===== src/rtl/iram_prog_loader.sv =====
// ---------------------------------------------------------------------------
// iram_prog_loader
//
// Streams 32-bit host words into 128-bit IRAM program lines and writes each
// completed line to the IRAM program port. The CPU is held in reset
// (cpu_rst_b low) from power-up and for the whole load. It is released once
// every requested line has been written.
//
// Optional feature: define IRAM_LOADER_CHKSUM_EN to build a running modulo-2^32
// sum of every transferred word on chksum. Without the macro, chksum is a
// constant 0 and no adder is built.
//
// Parameters
//   LINE_AW          IRAM line-address width in bits
//
// Ports
//   pll_core_cpuclk  in   sole clock, rising edge
//   pad_cpu_rst      in   synchronous active-high reset
//   start            in   single-cycle load request (accepted in IDLE/DONE)
//   base_waddr       in   first line address, sampled on accepted start
//   line_cnt         in   number of 128-bit lines, sampled on accepted start
//   ld_valid         in   host word valid
//   ld_data          in   host word
//   ld_ready         out  loader accepts a word (FILL only)
//   prog_wen         out  one-cycle IRAM program-write strobe
//   prog_waddr       out  IRAM program-write line address (held between writes)
//   prog_wdata       out  IRAM program-write data (held between writes)
//   cpu_rst_b        out  active-low CPU release, high only in DONE
//   busy             out  load in progress (FILL or WRITE)
//   done             out  load complete
//   chksum           out  load checksum (see macro above)
// ---------------------------------------------------------------------------
module iram_prog_loader #(
  parameter int LINE_AW = 20
) (
  input  logic               pll_core_cpuclk,
  input  logic               pad_cpu_rst,
  input  logic               start,
  input  logic [LINE_AW-1:0] base_waddr,
  input  logic [LINE_AW-1:0] line_cnt,
  input  logic               ld_valid,
  input  logic [31:0]        ld_data,
  output logic               ld_ready,
  output logic               prog_wen,
  output logic [LINE_AW-1:0] prog_waddr,
  output logic [127:0]       prog_wdata,
  output logic               cpu_rst_b,
  output logic               busy,
  output logic               done,
  output logic [31:0]        chksum
);

  typedef enum logic [1:0] {
    IDLE  = 2'd0,
    FILL  = 2'd1,
    WRITE = 2'd2,
    DONE  = 2'd3
  } state_t;

  state_t             state_q;
  state_t             state_d;

  logic               start_acc;
  logic               xfer;
  logic               last_word;

  logic [1:0]         word_idx_q;
  logic [LINE_AW-1:0] remain_q;
  logic [LINE_AW-1:0] addr_q;

  logic [95:0]        pack_p0;
  logic [127:0]       wr_data_p1;
  logic [LINE_AW-1:0] wr_addr_p1;

  // A start while a load is running is dropped, not queued.
  assign start_acc = start && ((state_q == IDLE) || (state_q == DONE));
  // ld_ready is only high in FILL, so a start coincident with ld_valid in DONE
  // can never move a word.
  assign xfer      = (state_q == FILL) && ld_valid;
  assign last_word = xfer && (word_idx_q == 2'd3);

  always_ff @(posedge pll_core_cpuclk) begin
    if (pad_cpu_rst) begin
      state_q <= IDLE;
    end else begin
      state_q <= state_d;
    end
  end

  always_comb begin
    state_d   = state_q;
    ld_ready  = 1'b0;
    prog_wen  = 1'b0;
    busy      = 1'b0;
    done      = 1'b0;
    cpu_rst_b = 1'b0;
    case (state_q)
      IDLE: begin
        if (start_acc) begin
          state_d = (line_cnt != '0) ? FILL : DONE;
        end
      end
      FILL: begin
        ld_ready = 1'b1;
        busy     = 1'b1;
        if (last_word) begin
          state_d = WRITE;
        end
      end
      WRITE: begin
        prog_wen = 1'b1;
        busy     = 1'b1;
        state_d  = (remain_q == LINE_AW'(1)) ? DONE : FILL;
      end
      DONE: begin
        done      = 1'b1;
        cpu_rst_b = 1'b1;
        if (start_acc) begin
          state_d = (line_cnt != '0) ? FILL : DONE;
        end
      end
      default: state_d = IDLE;
    endcase
  end

  // Load control: word index within the line, lines left, next line address.
  // Clearing word_idx_q on reset is what discards a partially packed line.
  always_ff @(posedge pll_core_cpuclk) begin
    if (pad_cpu_rst) begin
      word_idx_q <= '0;
      remain_q   <= '0;
      addr_q     <= '0;
    end else if (start_acc) begin
      word_idx_q <= '0;
      remain_q   <= line_cnt;
      addr_q     <= base_waddr;
    end else if (state_q == WRITE) begin
      remain_q   <= remain_q - LINE_AW'(1);
      addr_q     <= addr_q + LINE_AW'(1);   // wraps modulo 2^LINE_AW
    end else if (xfer) begin
      word_idx_q <= word_idx_q + 2'd1;
    end
  end

  // ---- stage p0: pack words 0..2 of the current line ----
  always_ff @(posedge pll_core_cpuclk) begin
    if (xfer) begin
      case (word_idx_q)
        2'd0:    pack_p0[31:0]  <= ld_data;
        2'd1:    pack_p0[63:32] <= ld_data;
        2'd2:    pack_p0[95:64] <= ld_data;
        default: pack_p0        <= pack_p0;
      endcase
    end
  end

  // ---- stage p1: completed line, presented during WRITE and held after ----
  // Kept apart from pack_p0 so the write port stays stable while the next
  // line is being packed.
  always_ff @(posedge pll_core_cpuclk) begin
    if (pad_cpu_rst) begin
      wr_data_p1 <= '0;
      wr_addr_p1 <= '0;
    end else if (last_word) begin
      wr_data_p1 <= {ld_data, pack_p0};
      wr_addr_p1 <= addr_q;
    end
  end

  assign prog_wdata = wr_data_p1;
  assign prog_waddr = wr_addr_p1;

`ifdef IRAM_LOADER_CHKSUM_EN
  logic [31:0] chksum_q;

  always_ff @(posedge pll_core_cpuclk) begin
    if (pad_cpu_rst) begin
      chksum_q <= '0;
    end else if (start_acc) begin
      chksum_q <= '0;
    end else if (xfer) begin
      chksum_q <= chksum_q + ld_data;
    end
  end

  assign chksum = chksum_q;
`else
  assign chksum = '0;
`endif

endmodule


===== config.mk =====
export PLATFORM = asap7
export DESIGN_NAME = iram_prog_loader
export DESIGN_NICKNAME = d
export VERILOG_FILES = /design/src/rtl/iram_prog_loader.sv
export SDC_FILE = /design/constraint.sdc
export NUM_CORES = 1
export LEC_CHECK = 0
export BUFFER_PORTS_ARGS = -buffer_cell BUFx2_ASAP7_75t_R
export CAP_MARGIN = 15
export CORE_MARGIN = 2
export CORE_UTILIZATION = 40
export CORNER = WC
export CTS_CLUSTER_SIZE = 25
export DETAILED_ROUTE_END_ITERATION = 7
export PLACE_DENSITY_LB_ADDON = 0.05
export RECOVER_POWER = 25
export SYNTH_ARGS = -nofsm -noshare
export SYNTH_HDL_FRONTEND = slang
export SYNTH_SLANG_ARGS = --single-unit

===== constraint.sdc =====
# times in ps, capacitances in fF
create_clock -name pll_core_cpuclk -period 1115 [get_ports pll_core_cpuclk]
set_clock_uncertainty 5 [all_clocks]
set_input_delay 55.75 -clock pll_core_cpuclk [delete_from_list [all_inputs] [get_ports pll_core_cpuclk]]
set_output_delay 55.75 -clock pll_core_cpuclk [all_outputs]
set_load 0.5 [all_outputs]

==> metrics.yaml, run 1 <==
outcome: "completed"
timing.fmax_mhz: 1260
wl_m3_um: 2020
grt_usage: 0.0775
grt_max_degree: 122
path_clk_slew_ps: 25
min_path_cells: 3
vias_per_cell: 7.07
critical_path.top_delay_family: "simple AND/OR/NAND/NOR gates"
grtUsagem4: 0.0258
synth.top_cell.area_share: 0.448
maxSlewHeadroom: 0.164
clk_latency_ps: 124
row_count: 79
place_congestion: 0.554
cts-root-buf: "BUFx8"
setup_violations: 0
critical_path_buf_inv_count: 2
syn_area_um2: 187
wl_m4_um: 384
grt_first_pass_wirelength_um: 6520
utilization: 0.447
hpwl_um: 2990
rsz0062_at_grt: "false"
drv_slew: 0
tns_ps: 0
yosysMostFrequentCell: "DFFHQNx1"
drive_above_1_share: 0.423
wl_m2_um: 1880
wl_per_cell_um: 2.51
seq_area_frac_synth: 0.448
die_x_um: 25.6
pin_count: 261
diodes: 0
fillers: 2339
grt_pass1_vias: 11080
gr-total-overflow: 0
clock_sinks: 288
finalWirelength_um: 4440
synth_seq_cells: 288
cp.required_ps: 1206
synth_ff_type: "DFFHQNx1"
postRouteAntennaNets: 0
grt.busiest_layer: "M2"
register_area_um2: 84.0
m3_usage: 0.151
numCtsBuffers: 18
synth_top_cell_by_area: "DFFHQNx1"
start_util: 0.408
critPathMaxStageDelay_ps: 151
portBuffers: 228
crit_path_start_kind: "register"
async_flop_share: 0
core_um2: 460
worstMarginPinSlew_ps: 268
final_cells: 1771
nets: 1677
ys_top_cells_by_count: "DFFHQNx1, BUFx2, INVx1"
syn_to_final_growth_pct: 9.75
worst_r2r_path_depth: 5
finalHoldViolCount: 0
route.detailed.drc: 0
p_leak_uw: 2.66
cap_viol_max_count: 0
end_kind: "register"
period_minus_slack_ps: 796
first_pass_iters: 5
ir_drop_mv: 1.84
multiInputGateArea_um2: 73.2
htree_levels: 1
clockBufferDepth: 3
crit_type: "register to register"
cts_tree: "done"
synth.avg_cell_area_um2: 0.126
worst-path-stages: 5
dieArea_um2: 657
grtUsagem2: 0.186
vias: 12527
crit_chain: "INVx2 > OR4x1 > NOR2x2 > BUFx5 > OA211x2"
cts_setup_buffers: 0
synth_cells: 1487
fp.dieH_um: 25.6
p_per_area_nw_per_um2: 2740
min_path_type: "primary input to register"
cp_slowest_cell: "NOR2x2"
final.period_utilization: 0.714
timing.critical_path.fanout_max: 79
drt_iter0_drc: 296
worst-endpoint-arrival_ps: 887
synthDistinctLibCells: 41
place_inst: 1625
yosysWarnings: 1
ys_top_cells_by_area: "DFFHQNx1, BUFx2, OA211x2"
-- per-stage QoR --
stage	total power [uW]	hold slack, ps	area, um^2	setup slack, ps
after floorplan	357	61.0	189	636
after detailed placement	365	92.8	189	350
final	564	5.58	206	319
after global routing	579	0.241	206	292
after CTS	567	0.227	205	342
after global placement	365	93.2	189	359
-- cells in the final DEF, fill, tap and decap left out, drive strengths merged, types with 6 or more instances in the layout --
master,count
AND3,15
AO32,29
XNOR2,10
OR2,6
AOI21,8
INV,193
OA211,154
OR4,13
NOR2,42
AND4,10
BUF,381
OAI21,9
NAND2,184
AO21,43
OR3,58
DFFHQN,288
AND2,16
OA21,89
TIELO,32
-- final cells by class --
class / instances / share of cell area
Clock inverter: 4 / 0.00199
Multi-Input combinational cell: 719 / 0.356
Sequential cell: 288 / 0.409
Inverter: 189 / 0.0405
Tie cell: 32 / 0.00681
Clock buffer: 28 / 0.0368
Timing Repair Buffer: 353 / 0.126
Tap cell: 158 / 0.0224
-- logic make-up after synthesis --
family,count (synthesis),synth area share
AO/OA/AOI/OAI,350,0.209
XOR/XNOR,10,0.00856
adder cells (fa/ha/maj),2,0.00140
buffers and inverters,479,0.160
flip-flops,288,0.448
other,1,0.000234
AND/OR/NAND/NOR,357,0.173
-- final timing paths --
| check | from | to | slack [ps] |
|---|---|---|---|
| hold reg to reg | pack_p0[31]$_DFFE_PP_ | pack_p0[31]$_DFFE_PP_ | 96 |
| setup reg to reg | state_q[1]$_SDFFE_PP0P_ | prog_wdata[38]$_SDFFE_PP0P_ | 319 |
| hold / removal | ld_data[30] | pack_p0[62]$_DFFE_PP_ | 6 |
| setup / recovery | state_q[1]$_SDFFE_PP0P_ | prog_wdata[38]$_SDFFE_PP0P_ | 319 |
-- worst min-delay path: stages --
cell    delay (ps)
BUFx2           24
BUFx2           37
OA21x2          39
-- flip-flops by register name, indices dropped and copies added, names as in the netlist --
name	flops
prog_waddr	20
word_idx_q	2
addr_q	20
state_q	2
prog_wdata	128
pack_p0	96
remain_q	20
-- metal layers --
layer	part of all wire	up-vias
M6	0	0
M7	0	-
M3	0.45	606
M4	0.086	169
M1	-	4937
M5	0.036	0
M2	0.42	6815
-- timing repair --
item | CTS | global route
endpoints found under the hold margin | 130 | 4
gates resized for setup | 0 | 0
hold buffers | 111 | 3
setup endpoints to repair | 0 | 0
-- report_power, final --
part           internal [uW]  total, uW  switching, uW
registers                273        291           17.0
logic                   41.0       71.6           29.0
clock network            113        201           87.9
No activity file was read; power rests on OpenSTA's default activity.
==> inputs of run 2 (changes only) <==
- clock period: 1115 -> 755 ps (I/O delays scaled with it)
==> metrics.yaml, run 2 (synthesis results as in run 1) <==
outcome: "completed"
final.period_utilization: 0.785
vias: 12763
ir_drop_mv: 2.00
crit_type: "register to register"
cts-root-buf: "BUFx8"
hold_start: "ld_data[15]"
end_kind: "register"
cp.required_ps: 853
fp.dieH_um: 25.6
reg2reg_from: "state_q[1]$_SDFFE_PP0P_"
stdcell_area_um2: 209
min_path_type: "primary input to register"
p_leak_uw: 2.73
postRouteAntennaNets: 0
final_common_cell: "BUFx2"
cp_slowest_cell: "DFFHQNx1"
seqPwrFrac: 0.519
grt_max_degree: 75
diodes: 0
largest_register_ffs: 128
crit_chain: "INVx2 > OR4x1 > OR2x2 > BUFx6f > NAND2x1 > OA21x2 > BUFx2"
place_congestion: 0.546
clock_power_share: 0.349
numCtsBuffers: 18
path_clk_slew_ps: 23
maxSlewHeadroom: 0.252
place_ws_ps: 191
cap_viol_max_count: 0
final_cell_mix: "BUFx2, DFFHQNx1, INVx1"
drv_slew: 0
p_per_area_nw_per_um2: 3950
setup_violations: 0
clockBufferDepth: 3
vias_per_cell: 7.01
row_count: 79
ctsResizeCount: 0
nets: 1727
switchingPower_uw: 195
core_um2: 460
first_pass_iters: 4
cts_setup_buffers: 0
place_inst: 1632
clk_latency_ps: 126
critical_path.top_delay_family: "simple AND/OR/NAND/NOR gates"
gr-total-overflow: 0
crit_path_start_kind: "register"
grt_usage: 0.0784
period_minus_slack_ps: 593
worstMarginPinSlew_ps: 239
die_x_um: 25.6
switching_share: 0.235
power_frac_comb: 0.131
start_util: 0.408
p_int_uw: 630
drt_iter0_drc: 382
syn_to_final_growth_pct: 11.7
critPathMaxStageDelay_ps: 134
dieArea_um2: 657
finalWirelength_um: 4460
final_cells: 1821
clock_sinks: 288
hold_slack_ps: 4.55
worst-endpoint-arrival_ps: 690
timing.fmax_mhz: 1690
wl_per_cell_um: 2.45
drive_above_1_share: 0.440
dpl_cell_area_um2: 190
cts_tree: "done"
hpwl_um: 3060
pin_count: 261
tns_ps: 0
grt_first_pass_wirelength_um: 6590
worstSetupStartpoint: "state_q[1]$_SDFFE_PP0P_"
portBuffers: 228
rsz0062_at_grt: "false"
timing.critical_path.fanout_max: 33
final.setup.worst_slack_ps: 162
htree_levels: 1
grt_pass1_vias: 11234
finalHoldViolCount: 0
critical_path_buf_inv_count: 3
route.detailed.drc: 0
## run 2: cell count changes in the layout (fill, tap and decap cells not counted), sizes merged
cell and delta:
BUF +52, INV -2
## run 2: timing repair
action / in CTS / in global routing
setup endpoints to repair: 0 / 0
hold endpoints to repair: 166 / 8
hold buffers: 150 / 7
## run 2: stage by stage
| step | power (uW) | utilization |
|---|---|---|
| 4_1_cts | 833 | 0.454 |
| 3_5_place_dp | 538 | 0.414 |
| 2_1_floorplan | 526 | - |
| 5_1_grt | 851 | 0.455 |
| 3_3_place_gp | 538 | 0.414 |
| 6_report | 828 | 0.455 |
## run 2: worst paths after layout
check / depth (start not counted) / end / slack [ps]
setup / recovery: 7 / pack_p0[45]$_DFFE_PP_ / 162
hold / removal: 4 / pack_p0[79]$_DFFE_PP_ / 5
setup reg to reg: 7 / pack_p0[45]$_DFFE_PP_ / 162
hold reg to reg: 2 / pack_p0[14]$_DFFE_PP_ / 96
## run 2: layout make-up
type / count / area (um^2)
inverters: 189 / 8.33
flip-flops and latches: 288 / 84.0
repair buffers: 403 / 30.0
clock inverters: 2 / 0.175
tie cells: 32 / 1.40
well taps: 158 / 4.61
multi-input cells: 719 / 73.2
clock buffers: 30 / 7.54
fillers: 2377 / 250
## run 2: power groups by stage
stage / clock network [uW] / logic (uW) / registers [uW]
floorplan: 0 / 87.4 / 438
global placement: 0 / 96.4 / 442
detailed placement: 0 / 96.7 / 442
CTS: 294 / 108 / 430
global route: 304 / 115 / 432
finish: 289 / 109 / 430
## run 2: worst register-to-register path: cells and delay by family, from the launching register on
kind,cells,stage delay [ps]
DFF,1,134
and+or+nand+nor,3,238
AOI/OAI and AO/OA,1,34
buffers and inverters,3,159
## run 2: layer usage
layer	routed length, um	vias up	track usage
M7	0	-	0
M5	163	0	0.0165
M3	2030	651	0.155
M1	-	5037	-
M2	1910	6901	0.187
M6	0	0	0
M4	360	174	0.0229
